$ cat config.mk
export PLATFORM = asap7
export DESIGN_NAME = mult_pair_scheduler
export DESIGN_NICKNAME = d
export VERILOG_FILES = /design/src/rtl/mult_sched_pkg.sv /design/src/rtl/config_multiplier_8bit.sv /design/src/rtl/mult_pair_scheduler.sv
export SDC_FILE = /design/constraint.sdc
export NUM_CORES = 1
export LEC_CHECK = 0
export ABC_AREA = 1
export BUFFER_PORTS_ARGS = -buffer_cell BUFx2_ASAP7_75t_R
export CAP_MARGIN = 20
export CORE_MARGIN = 1
export CORE_UTILIZATION = 62
export CORNER = TC
export DETAILED_ROUTE_END_ITERATION = 10
export PLACE_DENSITY = 0.82
export SYNTH_ARGS = -nofsm -noshare
export SYNTH_HDL_FRONTEND = slang
export SYNTH_SLANG_ARGS = --single-unit
$ cat constraint.sdc
# times in ps, capacitances in fF
create_clock -name clk -period 980 [get_ports clk]
set_input_delay 98 -clock clk [delete_from_list [all_inputs] [get_ports clk]]
set_output_delay 98 -clock clk [all_outputs]
set_load 0.5 [all_outputs]
$ cat src/rtl/mult_sched_pkg.sv
// rtl/mult_sched_pkg.sv - shared types and lane constants for the pair scheduler
package mult_sched_pkg;

    typedef enum logic {
        S_IDLE = 1'b0,
        S_HOLD = 1'b1
    } sched_state_e;

    localparam int LANES  = 2;
    localparam int HALF_W = 4;
    localparam int FULL_W = 8;
    localparam int PROD_W = 2 * FULL_W;

endpackage

$ cat src/rtl/config_multiplier_8bit.sv
// rtl/config_multiplier_8bit.sv - combinational signed multiplier, one 8x8 or two packed 4x4 lanes
module config_multiplier_8bit
    import mult_sched_pkg::*;
(
    input  logic [FULL_W-1:0] a,
    input  logic [FULL_W-1:0] b,
    input  logic              halved_precision,
    output logic [PROD_W-1:0] p
);

    logic signed [PROD_W-1:0] full_p;
    logic signed [FULL_W-1:0] lo_p;
    logic signed [FULL_W-1:0] hi_p;

    assign full_p = $signed(a) * $signed(b);
    assign lo_p   = $signed(a[HALF_W-1:0]) * $signed(b[HALF_W-1:0]);
    assign hi_p   = $signed(a[FULL_W-1:HALF_W]) * $signed(b[FULL_W-1:HALF_W]);

    assign p = halved_precision ? {hi_p, lo_p} : full_p;

endmodule

$ cat src/rtl/mult_pair_scheduler.sv
// rtl/mult_pair_scheduler.sv - packs consecutive half-precision requests into one multiply
module mult_pair_scheduler
    import mult_sched_pkg::*;
#(
    parameter int TAG_W   = 4,
    parameter int TIMEOUT = 8
) (
    input  logic              clk,
    input  logic              rst,
    input  logic              in_valid,
    output logic              in_ready,
    input  logic [FULL_W-1:0] in_a,
    input  logic [FULL_W-1:0] in_b,
    input  logic              in_half,
    input  logic [TAG_W-1:0]  in_tag,
    output logic              out_valid,
    input  logic              out_ready,
    output logic              out_half,
    output logic [LANES-1:0]  out_lane_valid,
    output logic [PROD_W-1:0] out_p,
    output logic [TAG_W-1:0]  out_tag0,
    output logic [TAG_W-1:0]  out_tag1
);

    localparam int CNT_W = (TIMEOUT < 1) ? 1 : $clog2(TIMEOUT + 1);
    localparam logic [CNT_W-1:0] WCNT_MAX = CNT_W'(TIMEOUT);

    sched_state_e      state, state_n;
    logic [HALF_W-1:0] pend_a, pend_a_n;
    logic [HALF_W-1:0] pend_b, pend_b_n;
    logic [TAG_W-1:0]  pend_tag, pend_tag_n;
    logic [CNT_W-1:0]  wcnt, wcnt_n;

    logic              slot_free;
    logic              accept;
    logic              issue;
    logic [FULL_W-1:0] mul_a;
    logic [FULL_W-1:0] mul_b;
    logic              mul_half;
    logic [PROD_W-1:0] mul_p;
    logic [LANES-1:0]  beat_mask;
    logic [TAG_W-1:0]  beat_tag0;
    logic [TAG_W-1:0]  beat_tag1;

    assign slot_free = !out_valid || out_ready;

    // Halves never wait on the slot in IDLE: they only park in the pending register.
    always_comb begin
        in_ready = 1'b0;
        if (!rst) begin
            if (state == S_IDLE) in_ready = in_half || slot_free;
            else                 in_ready = in_half && slot_free;
        end
    end

    assign accept = in_valid && in_ready;

    always_comb begin
        state_n    = state;
        pend_a_n   = pend_a;
        pend_b_n   = pend_b;
        pend_tag_n = pend_tag;
        wcnt_n     = wcnt;
        issue      = 1'b0;
        mul_a      = '0;
        mul_b      = '0;
        mul_half   = 1'b0;
        beat_mask  = 2'b01;
        beat_tag0  = pend_tag;
        beat_tag1  = '0;
        unique case (state)
            S_IDLE: begin
                if (accept) begin
                    if (in_half) begin
                        pend_a_n   = in_a[HALF_W-1:0];
                        pend_b_n   = in_b[HALF_W-1:0];
                        pend_tag_n = in_tag;
                        wcnt_n     = '0;
                        state_n    = S_HOLD;
                    end else begin
                        issue     = 1'b1;
                        mul_a     = in_a;
                        mul_b     = in_b;
                        beat_tag0 = in_tag;
                    end
                end
            end
            S_HOLD: begin
                mul_half = 1'b1;
                mul_a    = {{HALF_W{1'b0}}, pend_a};
                mul_b    = {{HALF_W{1'b0}}, pend_b};
                if (accept) begin
                    // The pending request is older, so it always takes lane0.
                    issue     = 1'b1;
                    mul_a     = {in_a[HALF_W-1:0], pend_a};
                    mul_b     = {in_b[HALF_W-1:0], pend_b};
                    beat_mask = 2'b11;
                    beat_tag1 = in_tag;
                    wcnt_n    = '0;
                    state_n   = S_IDLE;
                end else if (slot_free && ((in_valid && !in_half) || wcnt == WCNT_MAX)) begin
                    issue   = 1'b1;
                    wcnt_n  = '0;
                    state_n = S_IDLE;
                end else if (wcnt != WCNT_MAX) begin
                    wcnt_n = wcnt + 1'b1;
                end
            end
            default: state_n = S_IDLE;
        endcase
    end

    config_multiplier_8bit u_mult (
        .a                (mul_a),
        .b                (mul_b),
        .halved_precision (mul_half),
        .p                (mul_p)
    );

    always_ff @(posedge clk) begin
        if (rst) begin
            state    <= S_IDLE;
            pend_a   <= '0;
            pend_b   <= '0;
            pend_tag <= '0;
            wcnt     <= '0;
        end else begin
            state    <= state_n;
            pend_a   <= pend_a_n;
            pend_b   <= pend_b_n;
            pend_tag <= pend_tag_n;
            wcnt     <= wcnt_n;
        end
    end

    always_ff @(posedge clk) begin
        if (rst) begin
            out_valid      <= 1'b0;
            out_half       <= 1'b0;
            out_lane_valid <= '0;
            out_p          <= '0;
            out_tag0       <= '0;
            out_tag1       <= '0;
        end else if (issue) begin
            out_valid      <= 1'b1;
            out_half       <= mul_half;
            out_lane_valid <= beat_mask;
            out_p          <= mul_p;
            out_tag0       <= beat_tag0;
            out_tag1       <= beat_tag1;
        end else if (out_ready) begin
            out_valid <= 1'b0;
        end
    end

endmodule

==> results of run 1 <==
cells in the mapped netlist, drive strengths merged:
| cell | count | area share |
|---|---|---|
| AND3 | 6 | 0.0063 |
| MAJ | 8 | 0.013 |
| AOI221 | 2 | 0.0049 |
| INV | 165 | 0.089 |
| XNOR2 | 12 | 0.023 |
| XOR2 | 49 | 0.096 |
| DFFHQN | 45 | 0.16 |
| OAI21 | 32 | 0.045 |
| AOI21 | 39 | 0.055 |
| NAND2 | 52 | 0.057 |
| BUF | 20 | 0.022 |
| NAND3 | 6 | 0.015 |
| OR2 | 2 | 0.0021 |
| AND4 | 2 | 0.0025 |
| AND2 | 39 | 0.042 |
| AO22 | 1 | 0.0016 |
| NOR3 | 3 | 0.0058 |
| AOI211 | 3 | 0.0063 |
| OA211 | 16 | 0.023 |
| OAI22 | 3 | 0.0053 |
| FA | 54 | 0.13 |
| AO221 | 1 | 0.0018 |
| AO32 | 7 | 0.0099 |
| OA21 | 29 | 0.036 |
| OR3 | 6 | 0.0063 |
| AOI22 | 2 | 0.0035 |
| NOR2 | 90 | 0.10 |
| AO21 | 33 | 0.035 |
cells in the final DEF (no fill, tap or decap), types with 2 or more instances in the layout:
cell type	n
AND2x2	38
AND3x1	6
AND4x1	2
AO21x1	33
AO32x1	7
AOI211x1	3
AOI21x1	39
AOI221x1	2
AOI22x1	2
BUFx2	54
BUFx3	4
BUFx4	5
DFFHQNx1	45
FAx1	54
INVx1	156
INVx2	8
MAJx2	8
NAND2x1	49
NAND2x2	3
NAND3x1	4
NAND3x2	2
NOR2x1	81
NOR2x2	9
NOR3x1	3
OA211x2	16
OA21x2	29
OAI21x1	32
OAI22x1	3
OR2x2	2
OR3x1	6
XNOR2x2	12
XOR2x1	5
XOR2x2	44
final timing paths:
check | cells past startpoint | to
min reg2reg | 2 | out_p[7]
max | 26 | out_p[15]
min | 2 | out_p[7]
max reg2reg | 26 | out_p[15]
cell families after synthesis:
group / count (synthesis) / share of synthesized area
adder cells (fa/ha/maj): 62 / 0.146
AND/OR/NAND/NOR: 206 / 0.238
flip-flops: 45 / 0.159
buffers and inverters: 185 / 0.112
XOR/XNOR: 61 / 0.119
AO/OA/AOI/OAI: 168 / 0.226
per-stage QoR:
stage / cells / util / worst slack [ps] / area, um^2
floorplan: 727 / - / 188 / 82.8
global placement: 848 / 0.672 / 85.8 / 87.6
detailed placement: 848 / 0.672 / 67.5 / 87.6
CTS: 856 / 0.677 / 88.4 / 88.4
global route: 856 / 0.677 / 27.8 / 88.4
finish: 856 / 0.677 / 85.7 / 88.4
routing by layer:
layer	part of all wire	wire length, um	up-vias	track usage
M5	0.033	53	0	0.0293
M7	0	0	-	0
M2	0.34	545	3313	0.255
M3	0.52	845	367	0.246
M4	0.11	179	59	0.0174
M1	-	-	2213	-
M6	0	0	0	0
sequential cells by signal, indices dropped and copies added, names as in the netlist:
signal / count
out_tag0: 4
pend_b: 4
pend_a: 4
out_p: 16
state: 1
out_half: 1
out_lane_valid: 2
wcnt: 4
out_tag1: 4
out_valid: 1
pend_tag: 4
layout make-up:
type | count | area, um^2
fillers | 703 | 42.1
multi-input cells | 497 | 60.4
repair buffers | 57 | 4.21
well taps | 84 | 2.45
flip-flops and latches | 45 | 13.1
clock buffers | 6 | 0.583
clock inverters | 2 | 0.175
inverters | 165 | 7.41
worst max-delay path: stages (launching register included):
cell and delay [ps]:
DFFHQNx1 83, INVx6 40, AOI21x1 43, NAND3x2 55, BUFx3 47, NOR2x2 21, INVx1 21, OAI21x1 26
NAND2x1 25, FAx1 67, FAx1 57, INVx1 20, FAx1 47, INVx1 22, FAx1 69, NOR2x1 29
INVx1 15, NAND2x1 17, NOR2x1 15, AO21x1 27, NAND2x1 21, AOI221x1 27, OAI21x1 25, OAI21x1 14
AOI21x1 16, NAND2x1 11, AOI21x1 12
power by group:
group | switching, mW | leakage [nW] | total [mW] | internal (mW)
Clock | 0.0186 | 0.870 | 0.0299 | 0.0114
Sequential | 0.00127 | 9.99 | 0.0590 | 0.0577
Combinational | 0.0231 | 74.7 | 0.0386 | 0.0154
Total | 0.0430 | 85.6 | 0.128 | 0.0845
==> flow_summary.toml, run 1 <==
[floorplan]
fp-row-count = 42
dieArea_um2 = 184
core-area_um2 = 130
ios = 54
die_y_um = 13.6
die_x_um = 13.6
initial_utilization = 0.635

[setup_path]
critPathLaunch = "state"
end_kind = "flop"
critPathKind = "reg2reg"
worstSetupStartpointType = "flop"
arrival_ps = 940
cp.required_ps = 1026
rrSetupSlack_ps = 86
r2r_start = "state"
crit_fanout = 25

[pwr]
finalPower_uw = 128
peakVddDrop_v = 0.000610
p_leak_nw = 85.6
p_per_area_nw_per_um2 = 1440

[timing]
maxSlewHeadroom = 0.359
worst_pin_slew_ps = 205
report.final.slew_viol_count = 0
fin_crit_sh = 0.913
setup_viol = 0
whs_ps = 66.2
final_hold_viol_count = 0
rsz0062_at_grt = "no"
fmax_ghz = 1.12
fin_setup_tns_ps = 0
min_period_ps = 894
clock_skew_ps = 4.64

[grt]
overflow = 0
grt_pass1_wl_um = 2700
grt_pass1_vias = 5834
grtUsageTotal = 0.113
grt_max_degree = 34

[synth]
synth_nets = 806
avgSynthCellArea_um2 = 0.114
yosysSeqAreaShare = 0.159
synth_seq_cells = 45
yosysWarnings = 1
ys_types = 39
synth_cells = 727
syn_area_um2 = 82.8

[min_path]
hold_class = "reg2reg"
hold_start = "out_p[7]"

[cts]
insertion_delay_ps = 59
cts_hold_buffers = 0
cts_buffers = 5
cts_max_level = 2
cts.sinks = 45
cts.repair.resized = 0
cts.clk_slew.worst_paths_ps = 25
cts_max_path_buffers = 2
tritoncts = "done"
postCtsSetupBuffers = 0
cts_root_buf = "BUFx4"

[route]
post_drt_wl_per_cell_um = 1.90
wl_um = 1630
drt_iter0_drc = 90
post-route-drc-count = 0
vias = 5952
avgViaCountPerCell = 6.95
dr.pass1.iters = 4
ant_nets = 0

[placement]
dp_hpwl_um = 1380
port_buffers = 53
globalplace.congestion = 0.601

[cells_and_area]
layout.nets = 850
drive_gt1_frac = 0.308
area_delta_synth_final_pct = 6.73
antenna_cells = 0

[outcome]
status = "completed"

[flow_run]
cap_viol_max_count = 0
(Power assumes the default switching activity.)
==> run 2: changes to the inputs <==
- CORE_MARGIN: 1 -> 2
- clock period: 980 -> 849 ps (I/O delays scaled with it)
==> run 2 against run 1 <==
Net effect: die area rose by 32%; clock power is 24% higher; sequential power rose by 15%.
==> flow_summary.toml, run 2 (synthesized netlist as in run 1, its figures left out) <==
[setup_path]
crit_buf_inv = 4
slowest_stage = "DFFHQNx2"
cp_common_cell = "FAx1"
worstSetupStartpointType = "flop"
end_kind = "flop"
rrSetupSlack_ps = 44
path_cells = "NAND2x2 > AOI211x1 > BUFx3 > NAND2x1 > OAI21x1 > NAND2x1 > FAx1 > FAx1 > INVx1 > FAx1 > INVx1 > FAx1 > AND2x2 > NOR2x1 > INVx1 > NOR2x1 > AO21x1 > NAND2x1 > AO22x1 > XOR2x2 > OA21x2 > OAI21x1 > AOI21x1"
critPathLaunch = "state"
critPathTopFamily = "adder cells"
arrival_ps = 849
crit_fanout = 9
cp.required_ps = 893
critPathKind = "reg2reg"
cp_slowest_stage_delay_ps = 85
r2r_start = "state"

[route]
avgViaCountPerCell = 6.73
wl_um = 1650
post-route-drc-count = 0
dr.pass1.iters = 6
vias = 5953
ant_nets = 0
drt_iter0_drc = 132
post_drt_wl_per_cell_um = 1.86

[placement]
globalplace.congestion = 0.632
place_area_um2 = 89.1
port_buffers = 53
dp_hpwl_um = 1410
post-place-cells = 865

[floorplan]
dieArea_um2 = 242
ios = 54
die_y_um = 15.6
fp-row-count = 42
initial_utilization = 0.635
core-area_um2 = 130
die_x_um = 15.6

[pwr]
p_per_area_nw_per_um2 = 1670
p_int_uw = 101
p_sw_uw = 50.9
p_clk_frac = 0.244
pwr-share-comb = 0.307
peakVddDrop_v = 0.000962
p_leak_nw = 90.8
seqPwrFrac = 0.449
swShare = 0.335

[timing]
rsz0062_at_grt = "no"
clock_skew_ps = 4.44
report.final.slew_viol_count = 0
min_period_ps = 805
fin_setup_tns_ps = 0
fin_crit_sh = 0.948
setup_viol = 0
maxSlewHeadroom = 0.367
final_hold_viol_count = 0
worst_pin_slew_ps = 203
fmax_ghz = 1.24

[cells_and_area]
final_cell_count_no_fill = 884
finalInstanceArea_um2 = 91.0
area_delta_synth_final_pct = 9.90
largest_register_ffs = 16
layout.nets = 878
final_common_cell = "INVx1"
antenna_cells = 0
drive_gt1_frac = 0.335
mostFrequentLayoutCells = "155 x INVx1, 81 x NOR2x1, 54 x FAx1"
nFillCells = 685
top_register = "out_p"

[grt]
grt_pass1_vias = 5619
overflow = 0
grt_pass1_wl_um = 2700
grt_max_degree = 34
grtUsageTotal = 0.0833

[cts]
cts.sinks = 45
cts_max_path_buffers = 2
cts_max_level = 2
cts_root_buf = "BUFx4"
insertion_delay_ps = 59
tritoncts = "done"
cts_buffers = 5
cts.clk_slew.worst_paths_ps = 28

[min_path]
hold_class = "in2reg"
hold_start = "rst"

[outcome]
status = "completed"

[flow_run]
cap_viol_max_count = 0
-- run 2: through the flow --
stage	setup WS [ps]	hold slack (ps)	power [mW]	util
floorplan	70.3	58.9	0.107	-
global placement	21.4	65.2	0.116	0.683
detailed placement	6.31	63.7	0.116	0.683
CTS	22.0	52.4	0.151	0.689
global route	2.48	52.0	0.156	0.698
finish	44.3	53.0	0.152	0.698
-- run 2: final cells by class --
class	count	area [um^2]	share of cell area
multi-input combinational	497	60.4	0.664
sequential	45	13.1	0.144
inverter	165	7.42	0.0816
timing repair buffer	85	6.72	0.0739
tap	84	2.45	0.0269
clock buffer	6	0.627	0.00689
clock inverter	2	0.219	0.00240
-- run 2: power by group through the flow --
| stage | clock (mW) | combinational [mW] | sequential (mW) |
|---|---|---|---|
| final | 0.0370 | 0.0466 | 0.0681 |
| after global routing | 0.0392 | 0.0490 | 0.0683 |
| after CTS | 0.0373 | 0.0456 | 0.0681 |
| after detailed placement | 0 | 0.0455 | 0.0708 |
| after global placement | 0 | 0.0450 | 0.0708 |
| after floorplan | 0 | 0.0365 | 0.0705 |
-- run 2: repair_timing --
item | in CTS | in global routing
setup buffers | 0 | 11
setup endpoints to repair | 0 | 4
hold buffers | 0 | 0
resized for setup | 0 | 2
-- run 2: final timing paths --
check | endpoint | cells after the start
max | out_p[11] | 23
min | out_p[11] | 2
max reg2reg | out_p[11] | 23
min reg2reg | out_p[9] | 1
-- run 2: layer usage --
layer,global-route usage,routed length [um],up-vias,share of wire
M6,0,0,0,0
M2,0.199,602,3257,0.37
M4,0.0118,178,48,0.11
M3,0.168,807,377,0.49
M7,0,0,-,0
M5,0.0247,60,0,0.036
M1,-,-,2271,-
